<file path="src/rtl/gray_conv_arbiter.sv">
// gray_conv_arbiter: round-robin share of a single binary-to-Gray datapath.
// Winning request is converted and held in one output register, tagged with
// the requester index. valid/ready handshake on every requester and on output.
module gray_conv_arbiter #(
  parameter int NUM_REQ = 4,
  parameter int WIDTH   = 4,
  parameter int ID_W    = 2
) (
  input  logic                     clk,
  input  logic                     rst,
  input  logic [NUM_REQ-1:0]       req_valid,
  input  logic [NUM_REQ*WIDTH-1:0] req_data,
  output logic [NUM_REQ-1:0]       req_ready,
  output logic                     out_valid,
  input  logic                     out_ready,
  output logic [WIDTH-1:0]         out_bin,
  output logic [WIDTH-1:0]         out_gray,
  output logic [ID_W-1:0]          out_id
);

  typedef enum logic {EMPTY = 1'b0, FULL = 1'b1} state_t;

  state_t                        state;
  logic [ID_W-1:0]               ptr;
  logic [NUM_REQ-1:0][WIDTH-1:0] lane_data;
  logic                          can_accept;
  logic                          gnt_any;
  logic [ID_W-1:0]               gnt_idx;
  logic [ID_W:0]                 cand;
  logic                          grant;
  logic [WIDTH-1:0]              sel_bin;

  // Flat bus viewed as one WIDTH-wide lane per requester.
  assign lane_data = req_data;

  // Output slot is free if empty or if its current result drains this cycle.
  assign can_accept = (state == EMPTY) || out_ready;

  // Search from the pointer upward, wrapping at NUM_REQ; first valid wins.
  // Only req_valid and the pointer feed this, never the data lanes.
  always_comb begin
    gnt_any = 1'b0;
    gnt_idx = '0;
    cand    = '0;
    for (int i = 0; i < NUM_REQ; i++) begin
      cand = {1'b0, ptr} + (ID_W+1)'(i);
      if (cand >= (ID_W+1)'(NUM_REQ)) cand = cand - (ID_W+1)'(NUM_REQ);
      if (!gnt_any && req_valid[cand[ID_W-1:0]]) begin
        gnt_any = 1'b1;
        gnt_idx = cand[ID_W-1:0];
      end
    end
  end

  // Reset suppresses grants so nothing is accepted while it is asserted.
  assign grant = !rst && can_accept && gnt_any;

  // One-hot ready for the winner, zero when nothing is granted.
  always_comb begin
    req_ready = '0;
    if (grant) req_ready[gnt_idx] = 1'b1;
  end

  assign sel_bin   = lane_data[gnt_idx];
  assign out_valid = (state == FULL);

  // Two-state output slot: capture on grant, drain on out_ready, else hold.
  always_ff @(posedge clk) begin
    if (rst) begin
      state    <= EMPTY;
      ptr      <= '0;
      out_bin  <= '0;
      out_gray <= '0;
      out_id   <= '0;
    end else if (grant) begin
      state    <= FULL;
      out_bin  <= sel_bin;
      out_gray <= sel_bin ^ (sel_bin >> 1);
      out_id   <= gnt_idx;
      ptr      <= (gnt_idx == ID_W'(NUM_REQ-1)) ? '0 : gnt_idx + 1'b1;
    end else if (out_ready) begin
      state <= EMPTY;
    end
  end

endmodule

</file>
<file path="config.mk">
export PLATFORM = asap7
export DESIGN_NAME = gray_conv_arbiter
export DESIGN_NICKNAME = d
export VERILOG_FILES = /design/src/rtl/gray_conv_arbiter.sv
export SDC_FILE = /design/constraint.sdc
export NUM_CORES = 1
export LEC_CHECK = 0
export ABC_AREA = 1
export BUFFER_PORTS_ARGS = -buffer_cell BUFx2_ASAP7_75t_R
export CAP_MARGIN = 20
export CORE_MARGIN = 1
export CORE_UTILIZATION = 54
export CORNER = BC
export CTS_CLUSTER_DIAMETER = 10
export DETAILED_ROUTE_END_ITERATION = 10
export PLACE_DENSITY = 0.82
export SLEW_MARGIN = 30
export SYNTH_ARGS = -nofsm -noshare
export SYNTH_HDL_FRONTEND = slang
export SYNTH_SLANG_ARGS = --single-unit
</file>
<file path="constraint.sdc">
# times in ps, capacitances in fF
create_clock -name clk -period 330 [get_ports clk]
set_input_delay 16.5 -clock clk [delete_from_list [all_inputs] [get_ports clk]]
set_output_delay 16.5 -clock clk [all_outputs]
set_load 5 [all_outputs]
</file>
# After elaboration in Yosys (flattened, before gate mapping)
# Cells that the tools add are included.
# totals
in_bits	23
wordCells	66
latchBits	0
ff_bits	13
mem_bits_ro	0
ramBits	0
out_inout_bits	15
mem_count	0
# op_classes
reduce_logical	12
n_eq_ne	1
shifts	0
n_mul	0
div_mod_pow	0
addsub	8
n_mux	28
n_lt_le_gt_ge	10
bitwise_logic	2
# ops
cell	n
two-way mux 2 bit	9
< comparator 2 x 3 -> 1 bit, second input constant	5
two-way mux 1 bit	11
>= comparator 3 bit, second input constant	3
binary-select mux 1 bit (select 2 bit)	4
binary-select mux 4 bit (select 2 bit)	1
two-way mux 4 bit	2
subtractor 2 x 1 -> 2 bit, second input constant	4
adder 2 x 2 -> 3 bit, second input constant	2
logical AND 1 bit	6
zero test 1 bit	4
bitwise XOR 4 x 3 -> 4 bit	1
adder 2 x 1 -> 3 bit, second input constant	1
>= comparator 2 x 3 -> 1 bit, second input constant	1
adder 2 x 1 -> 2 bit, second input constant	1
demux 1 bit (select 2 bit)	1
== test 2 bit, second input constant	1
>= comparator 2 x 1 -> 1 bit, second input constant	1
nonzero test 2 bit	1
logical OR 1 bit	1
NOT 1 bit	1

# Depth between registers and ports, before layout
# Gate-level depths: netlist of the first run.
# logic_depth
depth_word	19
depth_mapped	14
ltp_nobuf	13

# Worst setup path before layout of the first run
# OpenSTA, ideal clock, no wires.
# synth_timing
path_type	flip-flop to flip-flop
from	register ptr[0]
to	register out_gray[2]
period_less_slack_ps	257.1
arrival_time_ps	241.9
n_path_buf	2
setup_ps	15.2
t_required_ps	314.8
stages_incl_launch_ff	15
slack_ps	72.9
cell_sequence	DFFHQNx1 > BUFx6f > BUFx12f > NOR2x1 > NOR2x1 > NAND2x2 > NOR2x1 > NAND2x2 > NOR2x1 > AOI21x1 > INVx5 > OAI21x1 > NAND2x2 > AND2x2 > OAI21x1
# synth_between
elab_chain_len	17
word_cells_on_any_way	41
classes_between	add/sub: 7; order compare: 4; mux: 22; bitwise: 1; reduce/logical: 7
# synth_lines
element	line	text
start, declared	24	logic [ID_W-1:0] ptr;
start signal, assigned	80	ptr <= (gnt_idx == ID_W'(NUM_REQ-1)) ? '0 : gnt_idx + 1'b1;
branches (longest 17 deep; another with adder 2 x 1 -> 3 bit)	-	
end signal, assigned	78	out_gray <= sel_bin ^ (sel_bin >> 1);
end, declared	17	output logic [WIDTH-1:0] out_gray,
# Parallel ways; which one is timed is not known. The select of a mux whose other input is x is not followed.
# A chain may end at the register's enable or synchronous reset.

# Worst setup path in the final report of the first run
# layout_timing
from	register ptr[0]
to	output req_ready[1]
# layout_between
elab_chain_len	19
word_cells_on_any_way	44
classes_between	add/sub: 7; order compare: 6; mux: 23; reduce/logical: 8
# layout_lines
element	line	text
branches (longest 18 deep; another with adder 2 x 1 -> 3 bit)	-	
two-way mux 4 bit *	61	if (grant) req_ready[gnt_idx] = 1'b1;
end, declared	13	output logic [NUM_REQ-1:0] req_ready,
# Mark *: on every way between the ends. The select of a mux whose other input is x is not followed.

==> results.md, run 1 <==
* RSZ-0062 raised after global routing: no
* Worst rel slew slack at 69.3%
* Synth Cell Area at 18.5 µm²
* Worst Path Arrival at 305 ps
* Synth async-reset ratio at 0%
* I/O pin total at 38
* # fillers at 188
* PortBufs at 37
* Outcome: complete, no violations
* TNS Setup at 0 ps
* Final wirelength at 343 µm
* Synth cell count leaders: NOR2x1, INVx1, OAI21x1
* Largest net degree at the start of global routing at 15
* Critical Path RT at 314 ps
* Setup CP Type: reg2out
* Hold Path Class: in2reg
* DIE WIDTH at 7.85 µm
* Max cap viols at 0
* Height of the chip at 7.85 µm
* Final Critical Period at 321 ps
* Cell area after layout at 22.3 µm²
* Max-slew violations at 0
* Syn nets at 194
* Critical path fanouts, max at 14
* Starting density of the core at 56.5%
* Post-Syn Area per Cell at 0.108 µm²
* Area growth from synthesis to layout at 20.6%
* Max Freq at 3.11 GHz
* DIE AREA at 61.7 µm²
* Crit. End Element: output port
* Routed WL per cell at 1.37 µm
* Synth top area cells: DFFHQNx1, OAI21x1, NOR2x1, AOI21x1, NAND2x1
* CTS buffer count at 3
* Final period util at 97.4%
* Skew final at 0.918 ps
* Final worst setup slack at 8.61 ps
* Final setup viols at 0
* Post-CTS Hold Buffers at 0
* Fin cells at 251
* GR Overflow Total at 0
* Most frequent cell after synthesis: NOR2x1
* CTS HTree Levels at 1
* Startpoint Class: register
* Pre-antenna DRT Iters at 2
* Pre-CTS WS at 37.4 ps
* Hold slack at 7.19 ps
* Placeable Area at 32.8 µm²
* DR vias/cell at 5.68
* Flops & latches, synth at 12
* Top FF cell, synth: DFFHQNx1
* Leak pwr at 12.6 nW
* Yosys cell types at 25
* CTS max path bufs at 2
* VDD IR max at 19300 µV
* Post-DP HPWL at 303 µm
* Fraction of layout cells with a size suffix above 1 at 33.0%
* Hold Violations, Final at 0
* Dpl cell area at 22.0 µm²
* Clock root buffer: BUFx2
* Least-Margin Pin Slew at 98.4 ps
* CTS tree: built
* Nets at 233
* 1st-iter DRT viols at 8
* Cts repair resizes at 0
* Power Dens Cells at 34200 nW/µm²
* # diodes at 0
* Number of global-route vias before repair at 1436
* Overall Global Routing Usage at 7.37%
* Clk sink count at 12
* Register area share after synthesis at 18.9%
* Antenna-violating nets left at 0
* Syn. warnings at 1
* Row Count at 21
* Syn Inst Count at 171
* Synth top area share at 18.9%
* First-pass GRT wire length at 590 µm
* Via count at 1426
* DRC viols at 0
* CTS clk-pin slew, worst paths at 17 ps
* Yosys top cell by area: DFFHQNx1
* Post-CTS Setup Inserts at 0
* Placed cell count at 247
* Placer Congestion at 0.493
* Skew-Pair Late Insertion Delay at 30 ps
[per-stage QoR]
step                      util [%]  power (mW)
after floorplan                  -       0.665
after global placement        67.1       0.719
after detailed placement      67.1       0.728
after CTS                     68.1       0.766
after global routing          68.1       0.791
final                         68.1       0.764
[worst paths after layout]
check	endpoint	start	slack (ps)	cells past startpoint
hold / removal	out_valid	rst	7	3
setup reg to reg	out_gray[2]	ptr[0]	38	13
setup / recovery	req_ready[1]	ptr[0]	9	11
hold reg to reg	out_id[0]	out_id[0]	44	2
[registers in the layout (all words and copies together), names as in the netlist]
| name | flops |
|---|---|
| out_bin | 4 |
| out_gray | 3 |
| out_id | 2 |
| out_valid | 1 |
| ptr | 2 |
[layer usage]
metal | vias up | track usage (%) | wire (µm)
M5 | 0 | 2.81 | 16
M3 | 68 | 15.5 | 164
M6 | 0 | 0 | 0
M7 | - | 0 | 0
M1 | 609 | - | -
M4 | 19 | 2.15 | 30
M2 | 730 | 15.4 | 132
[report_power, final]
group          internal [mW]  total, mW  leakage (nW)  switching (mW)
clock network         0.0195     0.0388         0.217          0.0193
registers             0.0986      0.109          1.91          0.0104
logic                  0.209      0.616          10.5           0.406
[critical path, stage by stage, from the launching register on]
cell	delay [ps]
DFFHQNx1	36
BUFx3	29
INVx4	17
NOR2x2	11
NOR2x1	22
NAND2x1	16
NAND2x1	16
NOR2x1	12
OAI21x1	45
NOR2x1	23
AND2x2	22
BUFx2	20
[placed cells by master, fill, tap and decap left out, types with 2 or more instances in the layout]
cell type / instances
INVx1: 28
NAND2x2: 5
BUFx3: 3
NOR2x2: 4
AO21x1: 3
AOI21x1: 15
NAND2x1: 18
AND2x2: 11
AND3x1: 2
DFFHQNx1: 12
AO32x1: 2
OAI21x1: 24
NOR2x1: 30
BUFx2: 40
OA21x2: 3
[cells by family after synthesis]
group / Yosys count / synth area share, %
and+or+nand+nor: 72 / 37.3
AOI/OAI and AO/OA: 49 / 30.4
buffers and inverters: 36 / 11.5
DFF: 12 / 18.9
xor gates and xnor gates: 2 / 1.89
[area by class of cell]
cell class | count | area (µm²) | share of cell area [%]
Sequential cell | 12 | 3.50 | 15.7
Multi-Input combinational cell | 123 | 12.9 | 57.7
Tap cell | 42 | 1.22 | 5.49
Clock buffer | 4 | 0.335 | 1.50
Timing Repair Buffer | 40 | 2.96 | 13.3
Inverter | 30 | 1.41 | 6.34
(Power assumes the default switching activity.)
==> inputs of run 2 (changes only) <==
--- a/config.mk
+++ b/config.mk
@@ -5,15 +5,16 @@
 export SDC_FILE = /design/constraint.sdc
 export NUM_CORES = 1
 export LEC_CHECK = 0
-export ABC_AREA = 1
+export ABC_AREA = 0
 export BUFFER_PORTS_ARGS = -buffer_cell BUFx2_ASAP7_75t_R
 export CAP_MARGIN = 20
 export CORE_MARGIN = 1
-export CORE_UTILIZATION = 54
+export CORE_UTILIZATION = 51
 export CORNER = BC
 export CTS_CLUSTER_DIAMETER = 10
 export DETAILED_ROUTE_END_ITERATION = 10
-export PLACE_DENSITY = 0.82
+export GPL_ROUTABILITY_DRIVEN = 0
+export PLACE_DENSITY = 0.81
 export SLEW_MARGIN = 30
 export SYNTH_ARGS = -nofsm -noshare
 export SYNTH_HDL_FRONTEND = slang
==> run 2 against run 1 <==
  * Synthesized area fell by 23%
  * Cell count fell by 29%
  * Via count fell by 21%
  * Critical path depth fell by 6
  * Utilization fell by 3.0 points
  * Sequential share of layout area rose by 4.3 points
  * Design area fell by 22%
  * Power fell by 64%
  * Sequential cell count did not move
  * Critical endpoint is now req_ready[0]
  * Largest cell class unchanged
==> results.md, run 2 <==
* Flops & latches, synth at 12 (unchanged)
* Final setup viols at 0 (unchanged)
* 1st-iter DRT viols at 25 (+17)
* Yosys cell types at 25 (unchanged)
* Hold slack at 9.13 ps (+1.94 ps)
* TNS Setup at 0 ps (unchanged)
* Synth top area cells: DFFHQNx1, AOI211x1, OA211x2, AO211x2, OR3x1
* Post-Syn Area per Cell at 0.131 µm² (+21%)
* First-pass GRT wire length at 481 µm (-18%)
* Synth cell count leaders: OA211x2, INVx1, DFFHQNx1
* CTS tree: built
* Area taken by multi-input logic gates at 9.23 µm² (-28%)
* CTS buffer count at 3 (unchanged)
* DIE AREA at 53.2 µm² (-14%)
* Critical Path RT at 314 ps (about the same)
* Hold Violations, Final at 0 (unchanged)
* CTS HTree Levels at 1 (unchanged)
* Power Dens Cells at 15800 nW/µm² (-54%)
* Routed wl M3 at 132 µm (-20%)
* Antenna-violating nets left at 0 (unchanged)
* Most frequent cell after synthesis: OA211x2
* Tot Pwr at 0.276 mW (-64%)
* Skew-Pair Late Insertion Delay at 29 ps (about the same)
* Max Freq at 3.83 GHz (+23%)
* DR vias/cell at 6.27 (+10%)
* # diodes at 0 (unchanged)
* Starting density of the core at 53.2% (-3.2 points)
* Placeable Area at 26.9 µm² (-18%)
* Via count at 1122 (-21%)
* Row Count at 19 (-9.5%)
* Routed WL per cell at 1.56 µm (+14%)
* Post-DP HPWL at 239 µm (-21%)
* Critical path fanouts, max at 16 (+2)
* Pre-antenna DRT Iters at 4 (+2)
* Largest register by flop count: out_bin
* Post-CTS Hold Buffers at 0 (unchanged)
* Top FF cell, synth: DFFHQNx1
* Cell area after layout at 17.5 µm² (-22%)
* Register area at 3.50 µm² (unchanged)
* Final wirelength at 280 µm (-18%)
* Max cap viols at 0 (unchanged)
* Worst Path Arrival at 244 ps (-60 ps)
* Synth Cell Area at 14.3 µm² (-23%)
* CTS max path bufs at 2 (unchanged)
* Register area share after synthesis at 24.5% (+5.6 points)
* Least-Margin Pin Slew at 104 ps (+5.92 ps)
* Fraction of layout cells with a size suffix above 1 at 52.5% (+19 points)
* Setup CP Type: reg2out
* CTS clk-pin slew, worst paths at 16 ps (about the same)
* GR Overflow Total at 0 (unchanged)
* Dpl cell area at 17.3 µm² (-21%)
* Number of flip-flops in the largest register at 4 (unchanged)
* Overall Global Routing Usage at 7.00% (-0.37 points)
* Syn. warnings at 1 (unchanged)
* Skew final at 1.58 ps (+0.662 ps)
* Largest net degree at the start of global routing at 17 (+2)
* Nets at 166 (-29%)
* Commonest non-fill, non-tap cell in the layout: BUFx2
* Regs by FF count: out_bin (4), out_gray (3)
* Hold Path Class: in2reg
* DIE WIDTH at 7.30 µm (-7.1%)
* Worst rel slew slack at 67.4% (-1.8 points)
* RSZ-0062 raised after global routing: no
* Final Critical Period at 261 ps (-60.5 ps)
* Synth top area share at 24.5% (+5.6 points)
* VDD IR max at 5790 µV (-70%)
* Most frequent cells in the layout: BUFx2, OA211x2, INVx1
* Syn Inst Count at 109 (-36%)
* Yosys top cell by area: DFFHQNx1
* Clk sink count at 12 (unchanged)
* Leak pwr at 8.62 nW (-32%)
* Clock root buffer: BUFx2
* Startpoint Class: register
* Wire length on M2 at 103 µm (-22%)
* DRC viols at 0 (unchanged)
* Cts repair resizes at 0 (unchanged)
* Synth async-reset ratio at 0% (unchanged)
* PortBufs at 37 (unchanged)
* Number of global-route vias before repair at 1113 (-22%)
* WL M4 at 32 µm (+6.7%)
* Crit. End Element: output port
* Final Util at 65.1% (-3.0 points)
* Height of the chip at 7.30 µm (-7.1%)
* Final period util at 79.1% (-18 points)
* Outcome: complete, no violations
* Post-CTS Setup Inserts at 0 (unchanged)
* Area growth from synthesis to layout at 22.2%
* Max-slew violations at 0 (unchanged)
* # fillers at 157 (-16%)
* I/O pin total at 38 (unchanged)
* Syn nets at 132 (-32%)
[run 2: cell types whose count changed after synthesis, moves of 3 or more]
| cell | previous run | this run |
|---|---|---|
| AND2x2 | 11 | 0 |
| AO211x2 | 0 | 4 |
| AO21x1 | 3 | 6 |
| AOI211x1 | 0 | 10 |
| AOI21x1 | 15 | 0 |
| INVx1 | 28 | 14 |
| NAND2x1 | 18 | 5 |
| NAND2x2 | 5 | 0 |
| NOR2x1 | 30 | 1 |
| NOR2x2 | 4 | 0 |
| OA211x2 | 0 | 15 |
| OA31x2 | 0 | 3 |
| OAI21x1 | 24 | 4 |
| OR3x1 | 1 | 8 |
[run 2: layer usage]
layer	track usage, %	vias up	share of wire, %
M6	0	0	0
M1	-	469	-
M3	14.2	68	47
M4	3.01	17	11
M2	14.7	568	37
M5	2.33	0	4.3
M7	0	-	0
[run 2: power by group]
part / leakage [nW] / total, mW / internal [mW] / switching [mW]
Clock: 0.130 / 0.0299 / 0.0123 / 0.0176
Sequential: 1.90 / 0.0832 / 0.0747 / 0.00853
Combinational: 6.60 / 0.163 / 0.0703 / 0.0929
Total: 8.62 / 0.276 / 0.157 / 0.119
[run 2: metrics by stage]
stage	setup slack, ps	instances
final	69.1	179
after global routing	59.3	179
after CTS	69.6	179
after detailed placement	89.8	176
after global placement	96.6	176
after floorplan	123	109
[run 2: area by class of cell]
| class | count | area share (%) |
|---|---|---|
| tap | 38 | 6.34 |
| inverter | 16 | 4.17 |
| sequential | 12 | 20.0 |
| multi-input combinational | 73 | 52.8 |
| clock buffer | 3 | 1.25 |
| timing repair buffer | 37 | 15.4 |
[run 2: path summary, 6_finish.rpt]
kind | end | cells after the start | slack, ps | start
max | req_ready[0] | 5 | 69 | ptr[0]
min | out_valid | 3 | 9 | out_ready
max reg2reg | out_gray[0] | 5 | 93 | ptr[1]
min reg2reg | out_id[0] | 1 | 36 | out_id[0]
[run 2: critical path, stage by stage, from the launching register on]
cell      delay, ps
DFFHQNx1         50
AO221x1          44
OAI21x1          49
OR3x4            43
INVx1             7
BUFx2            19
[run 2: logic make-up (layout without fill, tap and decap cells)]
group | count (synthesis) | in the layout | share of synthesized area [%]
buffers and inverters | 24 | 56 | 11.0
xor gates and xnor gates | 1 | 1 | 1.12
and+or+nand+nor | 23 | 23 | 14.7
DFF | 12 | 12 | 24.5
AOI/OAI and AO/OA | 49 | 49 | 48.7
==> inputs of run 3 (changes only) <==
--- a/config.mk
+++ b/config.mk
@@ -5,16 +5,16 @@
 export SDC_FILE = /design/constraint.sdc
 export NUM_CORES = 1
 export LEC_CHECK = 0
-export ABC_AREA = 0
+export ABC_AREA = 1
 export BUFFER_PORTS_ARGS = -buffer_cell BUFx2_ASAP7_75t_R
 export CAP_MARGIN = 20
 export CORE_MARGIN = 1
-export CORE_UTILIZATION = 51
+export CORE_UTILIZATION = 49
 export CORNER = BC
 export CTS_CLUSTER_DIAMETER = 10
 export DETAILED_ROUTE_END_ITERATION = 10
 export GPL_ROUTABILITY_DRIVEN = 0
-export PLACE_DENSITY = 0.81
+export PLACE_DENSITY = 0.78
 export SLEW_MARGIN = 30
 export SYNTH_ARGS = -nofsm -noshare
 export SYNTH_HDL_FRONTEND = slang
==> constraint.sdc (replaced) <==
# times in ps, capacitances in fF
create_clock -name clk -period 213 [get_ports clk]
set_input_delay 10.65 -clock clk [delete_from_list [all_inputs] [get_ports clk]]
set_output_delay 10.65 -clock clk [all_outputs]
set_load 5 [all_outputs]
==> run 3 against run 2 <==
  * The flow now finishes with violations (setup timing)
  * Sequential power increased by 100%
  * Setup slack got worse by 120 ps
  * Sequential cell count unchanged
  * Utilization increased by 12 points
  * Global-route usage increased by 1.5 points
  * Via count increased by 50%
  * Sequential share of layout area decreased by 7.6 points
  * Combinational power increased to 8.3 times the previous value
  * First-iteration DRC count decreased by 44%
  * Largest cell class unchanged
  * Largest power group unchanged
==> results.md, run 3 (synthesis gave the netlist of run 1 again) <==
* Critical path fanouts, max at 5 (-11)
* CTS tree: built
* Power Dens Cells at 55800 nW/µm² (+250%)
* Outcome: finished, violations left
* Worst rel slew slack at 85.7% (+18 points)
* Post-DP HPWL at 320 µm (+34%)
* Antenna-violating nets left at 0 (unchanged)
* Skew final at 1.33 ps (-0.254 ps)
* VDD IR max at 13600 µV (+130%)
* Number of global-route vias before repair at 1615 (+45%)
* DRC viols at 0 (unchanged)
* Height of the chip at 8.14 µm (+12%)
* Max Freq at 3.80 GHz
* Hold slack at 2.18 ps (-6.95 ps)
* Final Util at 77.6% (+12 points)
* Final setup viols at 16 (+16)
* DIE WIDTH at 8.14 µm (+12%)
* DR vias/cell at 5.72 (-8.8%)
* Nets at 275 (+66%)
* Final period util at 123%
* Clock root buffer: BUFx2
* Skew-Pair Late Insertion Delay at 30 ps (about the same)
* Routed WL per cell at 1.54 µm (-1.5%)
* Starting density of the core at 51.0% (-2.2 points)
* DIE AREA at 66.3 µm² (+25%)
* Most frequent CP cell: NOR2x2
* Startpoint Class: register
* GR Overflow Total at 0 (unchanged)
* Worst Path Arrival at 252 ps (+8 ps)
* Regs by FF count: out_bin (4), out_gray (3)
* Fraction of layout cells with a size suffix above 1 at 48.0% (-4.5 points)
* Placeable Area at 36.2 µm² (+35%)
* Final wirelength at 453 µm (+62%)
* Hold Violations, Final at 0 (unchanged)
* CTS buffer count at 3 (unchanged)
* Row Count at 22 (+3)
* # diodes at 0 (unchanged)
* Leak pwr at 18.6 nW (+120%)
* Via count at 1681 (+50%)
* Kind of cell adding the most delay to the critical path: simple AND/OR/NAND/NOR gates
* Hold Path Class: in2reg
* Most frequent cells in the layout: BUFx2, BUFx3, INVx1
* Overall Global Routing Usage at 8.52% (+1.5 points)
* First-pass GRT wire length at 729 µm (+52%)
* RSZ-0062 raised after global routing: yes
* Largest register by flop count: out_bin
* Post-CTS Hold Buffers at 0 (unchanged)
* 1st-iter DRT viols at 14 (-44%)
* CTS max path bufs at 2 (unchanged)
* Critical Path RT at 202 ps (-111 ps)
* Max cap viols at 0 (unchanged)
* Slowest-stage cell, CP: DFFHQNx1
* CP Cell Sequence: BUFx6f -> BUFx6f -> NOR2x2 -> NOR2x2 -> NOR2x2 -> BUFx3 -> AND2x4 -> OR3x1 -> BUFx3 -> NOR2x2 -> AND2x4 -> BUFx6f
* Largest net degree at the start of global routing at 11 (-6)
* I/O pin total at 38 (unchanged)
* Commonest non-fill, non-tap cell in the layout: BUFx2
* CP peak stage delay at 43 ps (-7 ps)
* Pre-antenna DRT Iters at 2 (-2)
* Setup CP Type: reg2out
* Failing checks: setup timing
* Area growth from synthesis to layout at 51.9%
* Final Critical Period at 263 ps
* Least-Margin Pin Slew at 45.7 ps (-58.6 ps)
* CTS clk-pin slew, worst paths at 16 ps (about the same)
* PortBufs at 37 (unchanged)
* Crit path buf inv count at 5 (+3)
* Max-slew violations at 0 (unchanged)
* # fillers at 186 (+18%)
* Clk sink count at 12 (unchanged)
* Number of flip-flops in the largest register at 4 (unchanged)
* Crit. End Element: output port
* CTS HTree Levels at 1 (unchanged)
* Final worst setup slack at -49.9 ps (-119 ps)
==> run 3: changes by cell type in the layout (fill, tap and decap cells not counted), moves of 10 or more <==
cell / previous run / this run
NOR2x2: 0 / 13
OAI21x1: 4 / 24
NOR2x1: 1 / 21
BUFx3: 0 / 30
OA211x2: 15 / 0
INVx1: 14 / 27
NAND2x1: 5 / 18
AOI211x1: 10 / 0
BUFx6f: 0 / 14
AOI21x1: 0 / 15
==> run 3: metal layers <==
layer / vias to the layer above / wire length [µm] / global-route usage [%]
M7: - / 0 / 0
M6: 0 / 0 / 0
M5: 0 / 12 / 2.01
M4: 15 / 38 / 3.10
M3: 103 / 245 / 18.8
M2: 870 / 156 / 17.2
M1: 693 / - / -
==> run 3: final timing paths <==
| path | slack [ps] | cells past startpoint | to | startpoint |
|---|---|---|---|---|
| worst max-delay path | -50 | 12 | req_ready[1] | ptr[0] |
| worst min-delay path | 2 | 3 | out_valid | out_ready |
| worst max register to register | -42 | 14 | out_gray[2] | ptr[0] |
| worst min register to register | 44 | 2 | out_bin[2] | out_bin[2] |
==> run 3: layout make-up <==
cell class / instances / area, µm² / share of cell area [%]
flip-flops and latches: 12 / 3.50 / 12.4
inverters: 30 / 1.44 / 5.13
multi-input cells: 125 / 14.1 / 50.2
clock buffers: 3 / 0.219 / 0.778
well taps: 44 / 1.28 / 4.56
repair buffers: 80 / 7.57 / 26.9
==> run 3: where the power goes <==
| part | switching [mW] | internal, mW | leakage, nW |
|---|---|---|---|
| registers | 0.0169 | 0.153 | 1.91 |
| clock network | 0.0270 | 0.0191 | 0.130 |
| logic | 0.745 | 0.608 | 16.6 |
==> run 3: worst min-delay path: cells and delay by family <==
family / cells / cell delay, ps
compound gates: 1 / 16
buf+inv: 1 / 10
simple gates: 1 / 7
==> run 3: what timing repair did <==
item                       in CTS  in global routing
setup endpoints to repair      16                 16
setup buffers                  12                  4
gates resized for setup        38                  7
cloned                          3                  0
hold endpoints to repair        0                  0
pin swaps                      20                 21
==> run 3: per-stage QoR <==
stage	total power, mW	setup TNS, ps	area [µm²]	cells	setup slack [ps]
2_1_floorplan	1.05	-386	18.7	171	-43.2
3_3_place_gp	1.31	-374	25.0	276	-35.6
3_5_place_dp	1.31	-419	25.0	276	-38.9
4_1_cts	1.53	-462	27.5	290	-47.7
5_1_grt	1.62	-617	28.1	294	-56.5
6_report	1.57	-513	28.1	294	-49.9
